<file path="src/rtl/midi_pkg.sv">
// rtl/midi_pkg.sv - shared constants and enumerations for the MIDI note sequencer
package midi_pkg;

    // Upper nibble of the channel-voice status bytes we act on
    localparam logic [3:0] ST_NOTE_OFF = 4'h8;
    localparam logic [3:0] ST_NOTE_ON  = 4'h9;
    localparam logic [3:0] ST_CC       = 4'hB;

    // Channel-mode controllers that silence everything
    localparam logic [6:0] CC_ALL_SOUND_OFF = 7'd120;
    localparam logic [6:0] CC_ALL_NOTES_OFF = 7'd123;

    // Bytes at or above this value are system realtime and never disturb parsing
    localparam logic [7:0] RT_THRESHOLD = 8'hF8;

    typedef enum logic [1:0] {
        P_IDLE     = 2'd0,
        P_WAIT_KEY = 2'd1,
        P_WAIT_VAL = 2'd2
    } parser_state_t;

    typedef enum logic [1:0] {
        CMD_ON  = 2'd0,
        CMD_OFF = 2'd1,
        CMD_CC  = 2'd2
    } cmd_t;

endpackage

</file>
<file path="src/rtl/note_stack.sv">
// rtl/note_stack.sv - last-note-priority key stack with single-cycle push/remove/evict/clear
module note_stack #(
    parameter int STACK_DEPTH = 8
) (
    input  logic       clk,
    input  logic       rst,
    input  logic       push,
    input  logic       remove,
    input  logic       clear,
    input  logic [6:0] key,
    output logic [6:0] top,
    output logic [4:0] count,
    output logic       full,
    output logic       hit
);

    // Entry 0 is the oldest key; entry count-1 is the most recent (the top)
    logic [6:0]             entries   [STACK_DEPTH];
    logic [6:0]             entries_n [STACK_DEPTH];
    logic [4:0]             count_n;
    logic [STACK_DEPTH-1:0] match;
    logic [4:0]             hit_idx;
    logic                   drop;
    logic [4:0]             drop_idx;
    logic [4:0]             kept;

    // Compare the incoming key against every live entry at once
    always_comb begin
        match   = '0;
        hit_idx = '0;
        for (int j = 0; j < STACK_DEPTH; j++) begin
            match[j] = (5'(j) < count) && (entries[j] == key);
            if (match[j]) begin
                hit_idx = 5'(j);
            end
        end
    end

    assign hit  = |match;
    assign full = (count == 5'(STACK_DEPTH));

    // Select the most recent entry; zero when empty
    always_comb begin
        top = '0;
        for (int j = 0; j < STACK_DEPTH; j++) begin
            if (5'(j) + 5'd1 == count) begin
                top = entries[j];
            end
        end
    end

    // Remove-and-compact (a held key, or the oldest one when full), then optionally append
    always_comb begin
        drop     = 1'b0;
        drop_idx = '0;
        if ((push || remove) && hit) begin
            drop     = 1'b1;
            drop_idx = hit_idx;
        end else if (push && full) begin
            drop     = 1'b1;
            drop_idx = '0;
        end
        kept = count - {4'd0, drop};

        for (int j = 0; j < STACK_DEPTH; j++) begin
            entries_n[j] = entries[j];
        end
        if (drop) begin
            for (int j = 0; j < STACK_DEPTH - 1; j++) begin
                if (5'(j) >= drop_idx) begin
                    entries_n[j] = entries[j+1];
                end
            end
        end

        count_n = count;
        if (clear) begin
            count_n = '0;
        end else if (push) begin
            for (int j = 0; j < STACK_DEPTH; j++) begin
                if (5'(j) == kept) begin
                    entries_n[j] = key;
                end
            end
            count_n = kept + 5'd1;
        end else if (remove) begin
            count_n = kept;
        end
    end

    // Stack storage and occupancy
    always_ff @(posedge clk or posedge rst) begin
        if (rst) begin
            count <= '0;
            for (int j = 0; j < STACK_DEPTH; j++) begin
                entries[j] <= '0;
            end
        end else begin
            count <= count_n;
            for (int j = 0; j < STACK_DEPTH; j++) begin
                entries[j] <= entries_n[j];
            end
        end
    end

endmodule

</file>
<file path="src/rtl/midi_note_sequencer.sv">
// rtl/midi_note_sequencer.sv - MIDI parser, command decode and monophonic note scheduler
module midi_note_sequencer
    import midi_pkg::*;
#(
    parameter int STACK_DEPTH = 8,
    parameter int CHANNEL     = 0
) (
    input  logic       clk,
    input  logic       rst,
    input  logic [7:0] midi_data,
    input  logic       midi_valid,
    output logic [7:0] note_data,
    output logic       note_valid,
    output logic       gate,
    output logic [4:0] held_count,
    output logic       overflow
);

    parser_state_t state, state_n;
    cmd_t          cmd, cmd_n;
    logic [6:0]    key_reg, key_n;
    logic          exec;

    logic          push, remove, clear;
    logic [6:0]    top;
    logic          full, hit;

    logic          is_realtime;
    logic          chan_match;

    assign is_realtime = (midi_data >= RT_THRESHOLD);
    assign chan_match  = (midi_data[3:0] == 4'(CHANNEL));

    // Parser state, running-status command and pending key
    always_ff @(posedge clk or posedge rst) begin
        if (rst) begin
            state   <= P_IDLE;
            cmd     <= CMD_ON;
            key_reg <= '0;
        end else begin
            state   <= state_n;
            cmd     <= cmd_n;
            key_reg <= key_n;
        end
    end

    // Byte classification and parser transitions; exec marks a completed message
    always_comb begin
        state_n = state;
        cmd_n   = cmd;
        key_n   = key_reg;
        exec    = 1'b0;
        if (midi_valid) begin
            if (midi_data[7]) begin
                if (!is_realtime) begin
                    state_n = P_IDLE;
                    if (chan_match) begin
                        case (midi_data[7:4])
                            ST_NOTE_OFF: begin cmd_n = CMD_OFF; state_n = P_WAIT_KEY; end
                            ST_NOTE_ON:  begin cmd_n = CMD_ON;  state_n = P_WAIT_KEY; end
                            ST_CC:       begin cmd_n = CMD_CC;  state_n = P_WAIT_KEY; end
                            default:     state_n = P_IDLE;
                        endcase
                    end
                end
            end else begin
                case (state)
                    P_WAIT_KEY: begin
                        key_n   = midi_data[6:0];
                        state_n = P_WAIT_VAL;
                    end
                    P_WAIT_VAL: begin
                        exec    = 1'b1;
                        state_n = P_WAIT_KEY;
                    end
                    default: state_n = P_IDLE;
                endcase
            end
        end
    end

    // Translate a completed message into a stack operation
    always_comb begin
        push   = 1'b0;
        remove = 1'b0;
        clear  = 1'b0;
        if (exec) begin
            case (cmd)
                CMD_ON: begin
                    if (midi_data[6:0] != 7'd0) begin
                        push = 1'b1;
                    end else begin
                        remove = 1'b1;
                    end
                end
                CMD_OFF: remove = 1'b1;
                CMD_CC: begin
                    if (key_reg == CC_ALL_SOUND_OFF || key_reg == CC_ALL_NOTES_OFF) begin
                        clear = 1'b1;
                    end
                end
                default: ;
            endcase
        end
    end

    note_stack #(
        .STACK_DEPTH(STACK_DEPTH)
    ) u_stack (
        .clk    (clk),
        .rst    (rst),
        .push   (push),
        .remove (remove),
        .clear  (clear),
        .key    (key_reg),
        .top    (top),
        .count  (held_count),
        .full   (full),
        .hit    (hit)
    );

    // Output scheduler looks at the stack as it stood before this edge; overflow is sticky
    always_ff @(posedge clk or posedge rst) begin
        if (rst) begin
            note_data  <= '0;
            note_valid <= 1'b0;
            gate       <= 1'b0;
            overflow   <= 1'b0;
        end else begin
            if (held_count != 5'd0 && (!gate || top != note_data[6:0])) begin
                note_data  <= {1'b0, top};
                note_valid <= 1'b1;
            end else begin
                note_valid <= 1'b0;
            end
            gate <= (held_count != 5'd0);
            if (push && full && !hit) begin
                overflow <= 1'b1;
            end
        end
    end

endmodule
</file>
<file path="config.mk">
export PLATFORM = ihp-sg13g2
export DESIGN_NAME = midi_note_sequencer
export DESIGN_NICKNAME = d
export VERILOG_FILES = /design/src/rtl/midi_pkg.sv /design/src/rtl/note_stack.sv /design/src/rtl/midi_note_sequencer.sv
export SDC_FILE = /design/constraint.sdc
export NUM_CORES = 1
export LEC_CHECK = 0
export ABC_AREA = 1
export BUFFER_PORTS_ARGS = -buffer_cell sg13g2_buf_2
export CORE_AREA = 25 25 234 237
export DETAILED_ROUTE_END_ITERATION = 8
export DIE_AREA = 0 0 259 262
export PLACE_DENSITY_LB_ADDON = 0.3
export SKIP_CTS_REPAIR_TIMING = 1
export SYNTH_ARGS = -nofsm -noshare
export SYNTH_HDL_FRONTEND = slang
export SYNTH_HIERARCHICAL = 1
export SYNTH_SLANG_ARGS = --single-unit
export TNS_END_PERCENT = 5
</file>
<file path="constraint.sdc">
create_clock -name clk -period 4.8 [get_ports clk]
set_input_delay 0.48 -clock clk [delete_from_list [all_inputs] [get_ports clk]]
set_output_delay 0.48 -clock clk [all_outputs]
set_load 0.005 [all_outputs]
</file>
=== Yosys cells after proc, flatten, opt, wreduce, memory -nomap -nowiden ===
Index checks and enable logic that the tools add are counted.

* Add/subtract/negate cells: 2
* Bitwise logic cells: 3
* $lt $le $gt $ge: 16
* Muxes and demuxes: 58
* Equal/unequal tests: 35
* Reductions and logical operators: 30

{| class="wikitable"
|+ Operator list
! kind !! number
|-
| 7-bit 2-to-1 mux || 23
|-
| 56-bit 2-to-1 mux || 2
|-
| 7-bit == test || 8
|-
| 49-bit 2-to-1 mux || 1
|-
| 3-bit by 5-bit == test with 1-bit output, first input constant || 8
|-
| 2-bit by 5-bit == test with 1-bit output, first input constant || 4
|-
| 3-bit by 5-bit less-than comparator with 1-bit output, first input constant || 4
|-
| 1-bit 2-to-1 mux || 17
|-
| 3-bit 2-to-1 mux || 5
|-
| 5-bit 2-to-1 mux || 3
|-
| 7-bit == test, second input constant || 2
|-
| 4-bit == test, second input constant || 3
|-
| 1-bit logical AND || 12
|-
| 1-bit by 5-bit == test with 1-bit output, first input constant || 2
|-
| 1-bit by 5-bit less-than comparator with 1-bit output, first input constant || 2
|-
| 2-bit by 5-bit less-than comparator with 1-bit output, first input constant || 2
|-
| 3-bit >= comparator, first input constant || 3
|-
| 8-bit >= comparator, second input constant || 1
|-
| 2-bit 2-to-1 mux || 4
|-
| 8-bit OR reduction || 1
|-
| 7-bit != test || 1
|-
| 7-bit nonzero test || 1
|-
| 1-bit by 3-bit >= comparator with 1-bit output, first input constant || 2
|-
| 2-bit by 3-bit >= comparator with 1-bit output, first input constant || 2
|-
| 22 further kinds || 31
|}

* Bits in registers: 82

=== Depth between registers and ports, before layout ===
Gate-level depths: netlist of run 1.

* Depth in word-level cells: 16
* Gate-level depth with buffers: 22

=== Cells and area by module ===
Netlist of run 1, hierarchy kept.

{| class="wikitable"
|+ Modules (own cells, without submodules)
! module !! times used !! cells each !! sequential area each (µm²) !! area each (µm²)
|-
| note_stack || 1 || 690 || 2988.3 || 8753.9
|-
| midi_note_sequencer || 1 || 137 || 1028.8 || 1975.9
|}

=== Least setup slack after synthesis of run 1 ===
No wires, ideal clock.

* Path type: input to register
* Start point: in midi_data[7]
* End point: reg u_stack/entries[36] in the netlist's numbering
* Cell stages on the path: 18
* Data required time: 4681 ps
* Slack: 2613 ps
* Arrival: 2068 ps
* Cell sequence: inv_1 > nand4_1 > nor2_1 > inv_1 > nor3_1 > inv_1 > nand2b_1 > nand2_2 > nand2_2 > nand3_1 > nand2_1 > nand2_2 > nor2_2 > buf_8 > buf_4 > nand3_1 > nand2_2 > nand2_1

* Longest elaborated chain between the ends: 12

{| class="wikitable"
|+ Ends and longest elaborated chain
! what !! RTL line !! source
|-
| start: declaration || midi_note_sequencer.sv:10 || <nowiki>input logic [7:0] midi_data,</nowiki>
|-
| 1-bit 2-to-1 mux (*) || midi_note_sequencer.sv:54 || <nowiki>if (midi_data[7]) begin</nowiki>
|-
| 1-bit 2-to-1 mux (*) || midi_note_sequencer.sv:53 || <nowiki>if (midi_valid) begin</nowiki>
|-
| 1-bit 2-to-1 mux (*) || midi_note_sequencer.sv:87 || <nowiki>if (exec) begin</nowiki>
|-
| named net push || midi_note_sequencer.sv:24 || <nowiki>logic push, remove, clear;</nowiki>
|-
| branches (longest 8 deep; another with 5-bit by 1-bit subtractor with 5-bit output) || -- ||
|-
| 56-bit 2-to-1 mux (*) || note_stack.sv:77 || <nowiki>if (clear) begin</nowiki>
|-
| end signal: indexed assignment || note_stack.sv:101 || <nowiki>entries[j] <= entries_n[j];</nowiki>
|-
| end: declaration || note_stack.sv:18 || <nowiki>logic [6:0] entries [STACK_DEPTH];</nowiki>
|}

Mark *: on every way through the listed nets, which the timed path passes.
A chain may end at the register's enable or synchronous reset.

=== Final worst setup path of run 1 ===
* Start point: reg u_stack.count[1]
* End point: reg u_stack/entries[9] in the netlist's numbering

{| class="wikitable"
|+ RTL lines
! what !! RTL line !! source
|-
| start: declaration || note_stack.sv:12 || <nowiki>output logic [4:0] count,</nowiki>
|-
| start signal: assignment || note_stack.sv:99 || <nowiki>count <= count_n;</nowiki>
|-
| 1-bit by 5-bit less-than comparator with 1-bit output, or another cell as far along || note_stack.sv:32 || <nowiki>match[j] = (5'(j) < count) && (entries[j] == key);</nowiki>
|-
| 1-bit logical AND || note_stack.sv:32 ||
|-
| 8-bit OR reduction (*) || note_stack.sv:39 || <nowiki>assign hit = |match;</nowiki>
|-
| named net hit || midi_note_sequencer.sv:26 || <nowiki>logic full, hit;</nowiki>
|-
| 1-bit logical AND (*) || note_stack.sv:56 || <nowiki>if ((push || remove) && hit) begin</nowiki>
|-
| branches (longest 6 deep; another with 5-bit by 1-bit subtractor with 5-bit output) || -- ||
|-
| 56-bit 2-to-1 mux (*) || note_stack.sv:77 ||
|}

Marked as above.

==> results of run 1 <==
-- layer usage --
| layer | global-route usage [%] | up-vias | wire length [um] |
|---|---|---|---|
| Metal5 | 0 | - | 0 |
| Metal3 | 9.17 | 159 | 12700 |
| Metal1 | - | 2888 | - |
| Metal2 | 12.2 | 2639 | 13000 |
| Metal4 | 0.196 | 0 | 1110 |
-- Yosys cell counts, drive strengths merged --
cell	instances
nand2	322
nand3	126
dfrbpq	82
inv	56
nor2	50
xnor2	40
buf	35
o21ai	29
a22oi	16
nor2b	14
xor2	14
nand4	13
a221oi	8
nor3	7
a21oi	6
nand2b	5
and3	1
nand3b	1
nor4	1
tielo	1
-- final cells by class --
cell class / instances / area (um2)
fill: 3049 / 31600
multi-input combinational: 653 / 5870
sequential: 82 / 4020
clock buffer: 17 / 749
timing repair buffer: 80 / 626
inverter: 56 / 350
clock inverter: 14 / 76.2
tie: 1 / 7.26
-- cells in the final DEF (no fill, tap or decap), types with 3 or more instances in the layout --
cell,netlist,layout
buf_1,2,55
nor3_1,6,6
inv_1,43,57
inv_2,9,9
xnor2_1,40,40
a22oi_1,16,16
xor2_1,14,14
inv_4,3,3
nand4_1,13,13
nand3_1,126,126
nor2b_1,13,13
a21oi_1,6,6
nor2_1,40,40
buf_16,0,16
buf_2,8,25
o21ai_1,29,29
nand2_1,274,274
nor2_2,10,10
dfrbpq_1,82,82
nand2_2,48,48
a221oi_1,8,8
nand2b_1,5,5
-- power groups by stage --
| stage | combinational [mW] | clock, mW | sequential (mW) |
|---|---|---|---|
| after floorplan | 0.187 | 0 | 0.992 |
| after global placement | 0.259 | 0 | 1.01 |
| after detailed placement | 0.257 | 0 | 1.01 |
| after CTS | 0.258 | 0.764 | 1.00 |
| after global routing | 0.288 | 0.795 | 1.00 |
| final | 0.260 | 0.749 | 0.999 |
-- worst max-delay path: stages, from the launching register on --
cell	delay (ps)
dfrbpq_1	320
inv_8	60
nor2_1	100
nor2b_1	350
nor2_1	100
nand3_1	80
nand2_1	120
nor2_2	90
nand2_2	60
nand2_2	50
nand2_2	60
buf_1	140
nand3_1	80
nand2_1	110
a21oi_1	190
buf_1	180
buf_1	190
buf_1	180
buf_1	150
nand2_2	120
buf_1	170
nand2_1	60
nand2_1	50
nand2_1	30
-- metrics by stage --
| stage | setup WS, ps | total power [mW] | utilization (%) | area [um2] |
|---|---|---|---|---|
| floorplan | 2610 | 1.18 | - | 10700 |
| global placement | 1690 | 1.27 | 25.1 | 10900 |
| finish | 1620 | 2.01 | 27.0 | 11700 |
| CTS | 1670 | 2.02 | 27.0 | 11700 |
| detailed placement | 1550 | 1.27 | 25.1 | 10900 |
| global route | 1240 | 2.09 | 27.0 | 11700 |
-- path summary, 6_finish.rpt --
kind | cells after the start | slack, ps | endpoint
max in group asynchronous | 5 | 3490 | u_stack/entries[43]
hold / removal | 1 | 290 | overflow
setup / recovery | 23 | 1620 | u_stack/entries[9]
setup reg to reg | 23 | 1620 | u_stack/entries[9]
hold reg to reg | 1 | 290 | overflow
min in group asynchronous | 2 | 530 | u_stack/entries[24]
-- kinds of logic (layout without fill, tap and decap cells) --
group	count (synthesis)	in the layout	synth area share, %
compound gates	59	59	5.66
xor+xnor	54	54	7.31
buf+inv	91	167	7.80
flops	82	82	37.4
other cells	1	1	0.0676
simple gates	540	540	41.7
==> results.tsv, run 1 <==
stage	metric	value	unit
outcome	status	finished with violations	
outcome	violated checks	fanout limit	
routing	router iterations before antenna repair	4	
timing	RSZ-0062 raised after global routing	no	
yosys	Mapped Nets	838	
power_and_ir_drop	P per Cell Area	172	mW/mm2
die	Die ar.	0.0679	mm2
timing	Tcrit/Tclk final	66.3	%
final_layout	Ant. Diodes	0	
cts	Sink Count	82	
critical_path	critical path peak fanout	8	
yosys	synthesized instance count	827	
yosys	Ys Warns	4	
yosys	Seq/Total Area, Yosys	37.4	%
timing	Fmax	0.314	GHz
yosys	Avg Cell Area, Syn	13.0	um2
routing	final routed DRC violation total	0	
hold_path	HP Class	reg -> reg	
critical_path	worst setup path start	u_stack/count[1]	
yosys	post-synth top area share	37.4	%
final_layout	share of layout cells above drive strength 1	12.7	%
global_route	total gr overflow	0	
critical_path	Worst Path Arrival	3370	ps
critical_path	critical path startpoint category	flip-flop	
critical_path	critical path type	reg -> reg	
yosys	Synth cell types	30	
power_and_ir_drop	Lkg Pwr	2010	nW
die	row count	55	
die	Die H	262	um
yosys	Synth Register Bits	82	
cts	maximum clock insertion buffer count	2	
routing	vias post-DR	5686	
final_layout	area delta synth->final	9.00	%
power_and_ir_drop	NetSw	0.441	mW
yosys	post-synth top area cell	dfrbpq_1	
placed_design	DP Wirelength	20900	um
placed_design	dpl cells	872	
global_route	largest net degree at the start of global routing	17	
cts	Clk Latency, worst-skew pair	310	ps
cts	Inserted Clock Buffers	17	
timing	Slew Limit Headroom	80.7	%
power_and_ir_drop	share of total power in the clock network	37.3	%
timing	final hold vios	0	
timing	Slew Limit Fails	0	
global_route	gr usage total	5.33	%
final_layout	max FFs per register	56	
global_route	first-pass GRT wire length	40700	um
global_route	vias in the first global route	5715	
final_layout	NumNets Final	902	
placed_design	GPL Wtd Cong	0.505	
cts	CTS tree	built	
power_and_ir_drop	Max VDD drop	6.70	mV
timing	Clock Skew	10.5	ps
timing	max-fanout violation count	1	
power_and_ir_drop	Sw Ratio	21.9	%
run	Max-cap violations	0	
routing	Avg WL per Cell	29.6	um
hold_path	Min-Delay Startpoint	overflow	
die	core area	0.0433	mm2
yosys	mapped cell area	0.0107	mm2
timing	Hold Slack	288	ps
power_and_ir_drop	Pint	1.57	mW
final_layout	final std cells w/o fill	903	
timing	min Tclk post-route	3180	ps
cts	Root Buffer	buf_8	
critical_path	Critical Path RT	4980	ps
timing	Worst-Margin Slew	485	ps
die	num tapcells	0	
cts	deepest level of the CTS H-tree	4	
die	Chip Width	259	um
routing	DRT iter0 DRCs	351	
die	I/O pins	27	
die	Initial Utilization	24.8	%
power_and_ir_drop	Logic pwr share	12.9	%
routing	Total Routed Length	26800	um
timing	final setup fails	0	
power_and_ir_drop	Seq pwr share	49.8	%
timing	setup TNS	0	ps
placed_design	port buffer count	25	
yosys	largest cells by area after synthesis	dfrbpq_1, nand2_1, nand3_1	
critical_path	RR Startpoint	u_stack/count[1]	
cts	Reg clk slew, reported paths	30	ps
global_route	initial antenna violation count	0	
routing	vias per cell	6.30	
critical_path	critical path endpoint category	flip-flop	
routing	post-route ant nets	0	
Note: power is estimated with default switching activity, not from simulation.
==> run 2: changes to the inputs <==
==> constraint.sdc (replaced) <==
create_clock -name clk -period 3.2 [get_ports clk]
set_input_delay 0.32 -clock clk [delete_from_list [all_inputs] [get_ports clk]]
set_output_delay 0.32 -clock clk [all_outputs]
set_load 0.005 [all_outputs]
==> run 2 against run 1 <==
The run still ends with fanout limit unresolved. Non-clock buffer count increased by 2. Register-to-register slack got worse by 1200 ps. Largest cell class unchanged. Via count rose by 0.69%. Count of clock-buffer cells in the layout unchanged. Hold slack got worse by 82 ps. Sequential share of layout area shrank 0.059 points. Clock skew increased by 2.5 ps. Highest routed layer is now Metal5. Die area unchanged.
==> results.tsv, run 2 (synthesized netlist as in run 1, its figures left out) <==
stage	metric	value	unit	change
outcome	status	finished with violations		unchanged
outcome	violated checks	fanout limit		unchanged
timing	Fmax	0.363	GHz	was 0.314 GHz
timing	max-fanout violation count	1		unchanged
final_layout	final std cells w/o fill	905		was 903
final_layout	Ant. Diodes	0		unchanged
timing	setup TNS	0	ps	unchanged
final_layout	area occupied by multi-input gates	0.00587	mm2	unchanged
timing	min Tclk post-route	2750	ps	was 3180 ps
critical_path	CP dominant cell by count	nand2_1		was buf_1
final_layout	share of layout cells above drive strength 1	13.0	%	was 12.7%
cts	deepest level of the CTS H-tree	4		unchanged
global_route	initial antenna violation count	0		unchanged
routing	vias per cell	6.33		was 6.30
final_layout	fillcell total	3032		was 3049
critical_path	Crit-path slowest cell	dfrbpq_1		was nor2b_1
die	Initial Utilization	24.8	%	unchanged
timing	Slew Limit Headroom	82.0	%	was 80.7%
global_route	total gr overflow	0		unchanged
die	Die ar.	0.0679	mm2	unchanged
global_route	first-pass GRT wire length	40700	um	about the same
die	row count	55		unchanged
routing	DRT iter0 DRCs	308		was 351
timing	Tcrit/Tclk final	86.0	%	was 66.3%
routing	router iterations before antenna repair	4		unchanged
routing	post-route ant nets	0		unchanged
critical_path	crit path buf inv count	4		was 7
routing	final routed DRC violation total	0		unchanged
global_route	vias in the first global route	5702		was 5715
critical_path	RR Startpoint	key_reg[3]		was u_stack/count[1]
power_and_ir_drop	Seq pwr share	50.0	%	was 49.8%
global_route	GR Layer Usage Metal3	9.74	%	was 9.17%
placed_design	DP Wirelength	20800	um	was 20900 um
power_and_ir_drop	Sw Ratio	22.0	%	was 21.9%
placed_design	port buffer count	25		unchanged
placed_design	dpl cells	874		was 872
critical_path	critical path startpoint category	flip-flop		unchanged
die	Die H	262	um	unchanged
final_layout	most frequent cells in the layout	nand2_1, nand3_1, dfrbpq_1		unchanged
cts	maximum clock insertion buffer count	2		unchanged
critical_path	critical path type	reg -> reg		unchanged
power_and_ir_drop	NetSw	0.665	mW	was 0.441 mW
critical_path	Critical Path RT	3380	ps	was 4980 ps
routing	Metal2 WL	12400	um	was 13000 um
final_layout	FF/Latch Area	0.00402	mm2	unchanged
timing	Clock Skew	13.1	ps	was 10.5 ps
cts	CTS tree	built		unchanged
routing	Total Routed Length	26800	um	about the same
cts	Inserted Clock Buffers	17		unchanged
critical_path	worst reg-to-reg setup slack	450	ps	was 1620 ps
run	Max-cap violations	0		unchanged
power_and_ir_drop	Pint	2.35	mW	was 1.57 mW
power_and_ir_drop	Max VDD drop	3.98	mV	was 6.70 mV
cts	Clk Latency, worst-skew pair	310	ps	about the same
placed_design	GPL Wtd Cong	0.503		was 0.505
critical_path	R2R Path End	u_stack/entries[26]		was u_stack/entries[9]
critical_path	critical path endpoint category	flip-flop		unchanged
power_and_ir_drop	Logic pwr share	12.8	%	was 12.9%
critical_path	worst setup path start	key_reg[3]		was u_stack/count[1]
die	core area	0.0433	mm2	unchanged
die	I/O pins	27		unchanged
power_and_ir_drop	P per Cell Area	257	mW/mm2	was 172 mW/mm2
critical_path	Worst Reg-to-Reg Cells	20		was 23
critical_path	Crit. path cell count	20		was 23
hold_path	hold path depth	3		was 1
final_layout	area delta synth->final	9.18	%	was 9.00%
global_route	Metal2 GRT Util	11.8	%	was 12.2%
global_route	global route hottest layer	Metal2		unchanged
global_route	gr usage total	5.35	%	was 5.33%
timing	final hold vios	0		unchanged
critical_path	critical path peak fanout	8		unchanged
hold_path	HP Class	in -> reg		was reg -> reg
die	num tapcells	0		unchanged
timing	final setup fails	0		unchanged
final_layout	final core utilization	27.1	%	was 27.0%
cts	Sink Count	82		unchanged
critical_path	Worst Path Arrival	2930	ps	was 3370 ps
routing	vias post-DR	5725		was 5686
final_layout	max FFs per register	56		unchanged
global_route	Metal4 Usage GRT	0	%	was 0.196%
final_layout	most common cell after layout, fill and taps aside	nand2_1		unchanged
power_and_ir_drop	Lkg Pwr	2010	nW	about the same
timing	Slew Limit Fails	0		unchanged
critical_path	CP peak stage delay	400	ps	was 350 ps
final_layout	NumNets Final	904		was 902
cts	Reg clk slew, reported paths	30	ps	about the same
timing	RSZ-0062 raised after global routing	no		unchanged
critical_path	cells along the critical path	buf_1, xor2_1, nor2_1, nor2b_1, nand2_1, nand2_1, nor2_1, nand2_2, nand2_2, nand2_2, buf_1, nand3_1, nand2_1, a21oi_1, buf_1, nand2_2, buf_1, nand2_1, nand2_1, nand2_1		was inv_8, nor2_1, nor2b_1, nor2_1, nand3_1, nand2_1, nor2_2, nand2_2, nand2_2, nand2_2, buf_1, nand3_1, nand2_1, a21oi_1, buf_1, buf_1, buf_1, buf_1, nand2_2, buf_1, nand2_1, nand2_1, nand2_1
timing	Worst-Margin Slew	450	ps	was 485 ps
routing	Metal4 Routed Length	951	um	was 1110 um
die	Chip Width	259	um	unchanged
critical_path	delay-heaviest family, CP	simple AND/OR/NAND/NOR gates		unchanged
global_route	largest net degree at the start of global routing	17		unchanged
routing	Metal3 WL post-DR	13400	um	was 12700 um
cts	Root Buffer	buf_8		unchanged
routing	Avg WL per Cell	29.6	um	about the same
power_and_ir_drop	share of total power in the clock network	37.2	%	was 37.3%
critical_path	worst setup path endpoint	u_stack/entries[26]		was u_stack/entries[9]
[run 2: cell count changes in the layout (fill, tap and decap cells not counted)]
cell / delta
buf_2: +3
buf_1: -1
[run 2: power groups by stage]
stage / logic [mW] / registers [mW] / clock network (mW)
4_1_cts: 0.386 / 1.51 / 1.15
3_5_place_dp: 0.385 / 1.52 / 0
2_1_floorplan: 0.281 / 1.49 / 0
3_3_place_gp: 0.385 / 1.52 / 0
5_1_grt: 0.427 / 1.51 / 1.19
6_report: 0.386 / 1.51 / 1.12
[run 2: stage by stage]
| step | total power, mW | hold WS, ps | cell area (um2) | setup slack (ps) |
|---|---|---|---|---|
| floorplan | 1.77 | 271 | 10700 | 1170 |
| global placement | 1.91 | 273 | 10900 | 489 |
| detailed placement | 1.91 | 286 | 10900 | 447 |
| CTS | 3.04 | 183 | 11700 | 532 |
| global route | 3.13 | 158 | 11700 | 197 |
| finish | 3.02 | 206 | 11700 | 448 |
[run 2: cell type report]
cell class              instances  area share, %
inverters                      56           2.99
multi-input cells             653           50.1
repair buffers                 82           5.51
clock inverters                14          0.650
flip-flops and latches         82           34.3
tie cells                       1         0.0619
clock buffers                  17           6.40
[run 2: worst min-delay path by stage]
stage,start,end,slack [ps]
final,midi_data[2],key_reg[2],210
after global routing,midi_data[2],key_reg[2],160
after CTS,midi_data[2],key_reg[2],180
after detailed placement,overflow,overflow,290
after global placement,overflow,overflow,270
after floorplan,overflow,overflow,270
[run 2: per-layer routing]
| metal | vias up | part of all wire (%) |
|---|---|---|
| Metal5 | - | 0.011 |
| Metal4 | 2 | 3.6 |
| Metal3 | 159 | 50 |
| Metal2 | 2672 | 46 |
| Metal1 | 2892 | - |
[run 2: worst register-to-register path: cells and delay by family (launching register included)]
kind	cells	stage delay, ps
AND/OR/NAND/NOR	14	1240
flip-flops	1	400
XOR/XNOR	1	130
buffers and inverters	4	780
AO/OA/AOI/OAI	1	80
==> run 3: changes to the inputs <==
--- a/config.mk
+++ b/config.mk
@@ -5,12 +5,12 @@
 export SDC_FILE = /design/constraint.sdc
 export NUM_CORES = 1
 export LEC_CHECK = 0
-export ABC_AREA = 1
 export BUFFER_PORTS_ARGS = -buffer_cell sg13g2_buf_2
-export CORE_AREA = 25 25 234 237
+export CORE_AREA = 25 25 227 230
 export DETAILED_ROUTE_END_ITERATION = 8
-export DIE_AREA = 0 0 259 262
+export DIE_AREA = 0 0 252 255
 export PLACE_DENSITY_LB_ADDON = 0.3
+export RECOVER_POWER = 50
 export SKIP_CTS_REPAIR_TIMING = 1
 export SYNTH_ARGS = -nofsm -noshare
 export SYNTH_HDL_FRONTEND = slang
==> run 3 against run 2 <==
The run still ends with fanout limit unresolved. Sequential cell count unchanged. Total power up 1.1%. Cell count shrank 36%. Largest power group unchanged.
==> results.tsv, run 3 <==
stage	metric	value	unit	change
final_layout	Ant. Diodes	0		unchanged
placed_design	DP Area	0.00998	mm2	was 0.0109 mm2
routing	vias post-DR	4156		was 5725
cts	deepest level of the CTS H-tree	4		unchanged
critical_path	critical path type	reg -> reg		unchanged
routing	Total Routed Length	22600	um	was 26800 um
routing	router iterations before antenna repair	4		unchanged
timing	Fmax	0.369	GHz	was 0.363 GHz
critical_path	worst setup path start	key_reg[6]		was key_reg[3]
timing	Slew Limit Fails	0		unchanged
timing	min Tclk post-route	2710	ps	was 2750 ps
timing	setup TNS	0	ps	unchanged
routing	vias per cell	7.17		was 6.33
cts	Reg clk slew, reported paths	30	ps	about the same
global_route	first-pass GRT wire length	34100	um	was 40700 um
final_layout	max FFs per register	56		unchanged
die	num tapcells	0		unchanged
final_layout	most frequent cells in the layout	mux2_1, dfrbpq_1, xor2_1		was nand2_1, nand3_1, dfrbpq_1
die	Die H	255	um	was 262 um
hold_path	HP Class	in -> reg		unchanged
yosys	top cells by instance count after synthesis	mux2_1, dfrbpq_1, xor2_1		was nand2_1, nand3_1, dfrbpq_1
critical_path	Worst Path Arrival	2880	ps	was 2930 ps
power_and_ir_drop	Power Total	3.05	mW	was 3.02 mW
cts	Inserted Clock Buffers	17		unchanged
yosys	most common cell in the netlist	mux2_1		was nand2_1
yosys	synthesized instance count	525		was 827
yosys	Mapped Nets	536		was 838
global_route	initial antenna violation count	0		unchanged
critical_path	critical path startpoint category	flip-flop		unchanged
global_route	gr usage total	4.69	%	was 5.35%
placed_design	GPL Wtd Cong	0.492		was 0.503
yosys	largest cells by area after synthesis	dfrbpq_1, mux2_1, xor2_1		was dfrbpq_1, nand2_1, nand3_1
final_layout	share of layout cells above drive strength 1	9.66	%	was 13.0%
die	Die ar.	0.0643	mm2	was 0.0679 mm2
timing	Slew Limit Headroom	64.6	%	was 82.0%
routing	DRT iter0 DRCs	286		was 308
cts	Clk Latency, worst-skew pair	300	ps	was 310 ps
timing	Tcrit/Tclk final	84.6	%	was 86.0%
yosys	post-synth top area cell	dfrbpq_1		unchanged
yosys	Seq/Total Area, Yosys	39.8	%	was 37.4%
cts	Sink Count	82		unchanged
yosys	Synth Flop Type	dfrbpq_1		unchanged
power_and_ir_drop	Max VDD drop	4.43	mV	was 3.98 mV
critical_path	critical path peak fanout	8		unchanged
yosys	Synth cell types	39		was 30
routing	Avg WL per Cell	38.9	um	was 29.6 um
timing	final hold vios	0		unchanged
global_route	vias in the first global route	4450		was 5702
timing	RSZ-0062 raised after global routing	no		unchanged
global_route	total gr overflow	0		unchanged
final_layout	Finished Cell Area	0.0108	mm2	was 0.0117 mm2
run	Max-cap violations	0		unchanged
cts	Root Buffer	buf_8		unchanged
placed_design	port buffer count	25		unchanged
placed_design	DP Wirelength	17200	um	was 20800 um
final_layout	area delta synth->final	6.54	%	was 9.18%
critical_path	Critical Path RT	3380	ps	about the same
hold_path	Min-Delay Startpoint	midi_data[2]		unchanged
yosys	Synth Register Bits	82		unchanged
die	Initial Utilization	25.1	%	was 24.8%
critical_path	RR Startpoint	key_reg[6]		was key_reg[3]
timing	max-fanout violation count	1		unchanged
timing	Hold Slack	235	ps	was 206 ps
die	core area	0.0403	mm2	was 0.0433 mm2
critical_path	critical path endpoint category	flip-flop		unchanged
die	I/O pins	27		unchanged
yosys	mapped cell area	0.0101	mm2	was 0.0107 mm2
cts	CTS tree	built		unchanged
die	row count	53		was 55
global_route	largest net degree at the start of global routing	17		unchanged
yosys	post-synth top area share	39.8	%	was 37.4%
yosys	Avg Cell Area, Syn	19.2	um2	was 13.0 um2
routing	final routed DRC violation total	0		unchanged
outcome	status	finished with violations		unchanged
routing	post-route ant nets	0		unchanged
final_layout	most common cell after layout, fill and taps aside	mux2_1		was nand2_1
final_layout	NumNets Final	579		was 904
timing	Worst-Margin Slew	888	ps	was 450 ps
timing	Clock Skew	9.15	ps	was 13.1 ps
cts	maximum clock insertion buffer count	2		unchanged
power_and_ir_drop	P per Cell Area	284	mW/mm2	was 257 mW/mm2
power_and_ir_drop	Lkg Pwr	1900	nW	was 2010 nW
yosys	Ys Warns	4		unchanged
timing	final setup fails	0		unchanged
outcome	violated checks	fanout limit		unchanged
die	Chip Width	252	um	was 259 um
-- run 3: routing by layer --
metal	up-vias	wire, um	track usage, %	share of wire [%]
Metal5	-	48	0	0.21
Metal4	9	594	0.0868	2.6
Metal3	115	10100	7.52	45
Metal2	2007	11800	11.6	52
Metal1	2025	-	-	-
-- run 3: worst max-delay path, cell delays in order, from the launching register on --
cell	delay (ps)
dfrbpq_1	300
buf_2	200
buf_2	140
xor2_1	100
nor4_2	110
nand4_1	290
and4_2	220
nand2_2	50
a22oi_1	200
mux2_1	200
nor2_1	490
mux2_1	280
-- run 3: power by group --
part | internal (mW) | total (mW) | switching [mW]
combinational | 0.183 | 0.442 | 0.259
sequential | 1.43 | 1.48 | 0.0508
clock | 0.761 | 1.12 | 0.361
-- run 3: final timing paths --
kind                                             to  slack, ps  depth (start not counted)
worst min-delay path                     key_reg[2]        240                          2
worst min register to register             overflow        300                          1
max in group asynchronous        u_stack/entries[5]       2060                          5
worst max-delay path            u_stack/entries[14]        490                         11
worst max register to register  u_stack/entries[14]        490                         11
min in group asynchronous       u_stack/entries[50]        340                          2
-- run 3: kinds of logic (layout without fill, tap and decap cells) --
| logic type | after synthesis | in the layout | share of synthesized area [%] |
|---|---|---|---|
| flip-flops | 82 | 82 | 39.8 |
| buffers and inverters | 58 | 113 | 7.35 |
| XOR/XNOR | 68 | 68 | 9.78 |
| AO/OA/AOI/OAI | 58 | 58 | 6.14 |
| AND/OR/NAND/NOR | 126 | 126 | 12.3 |
| other | 1 | 1 | 0.0719 |
| multiplexers | 132 | 132 | 24.6 |
-- run 3: area by class of cell --
class | count | area (um2)
sequential | 82 | 4020
timing repair buffer | 68 | 521
fill | 2729 | 29500
inverter | 14 | 81.6
multi-input combinational | 384 | 5310
clock buffer | 17 | 749
clock inverter | 14 | 76.2
tie | 1 | 7.26
-- run 3: stage by stage --
step	util [%]	worst slack, ps	cells
final	26.7	492	580
after global routing	26.7	271	580
after global placement	24.8	560	549
after floorplan	-	1370	525
after detailed placement	24.8	573	549
after CTS	26.8	552	580
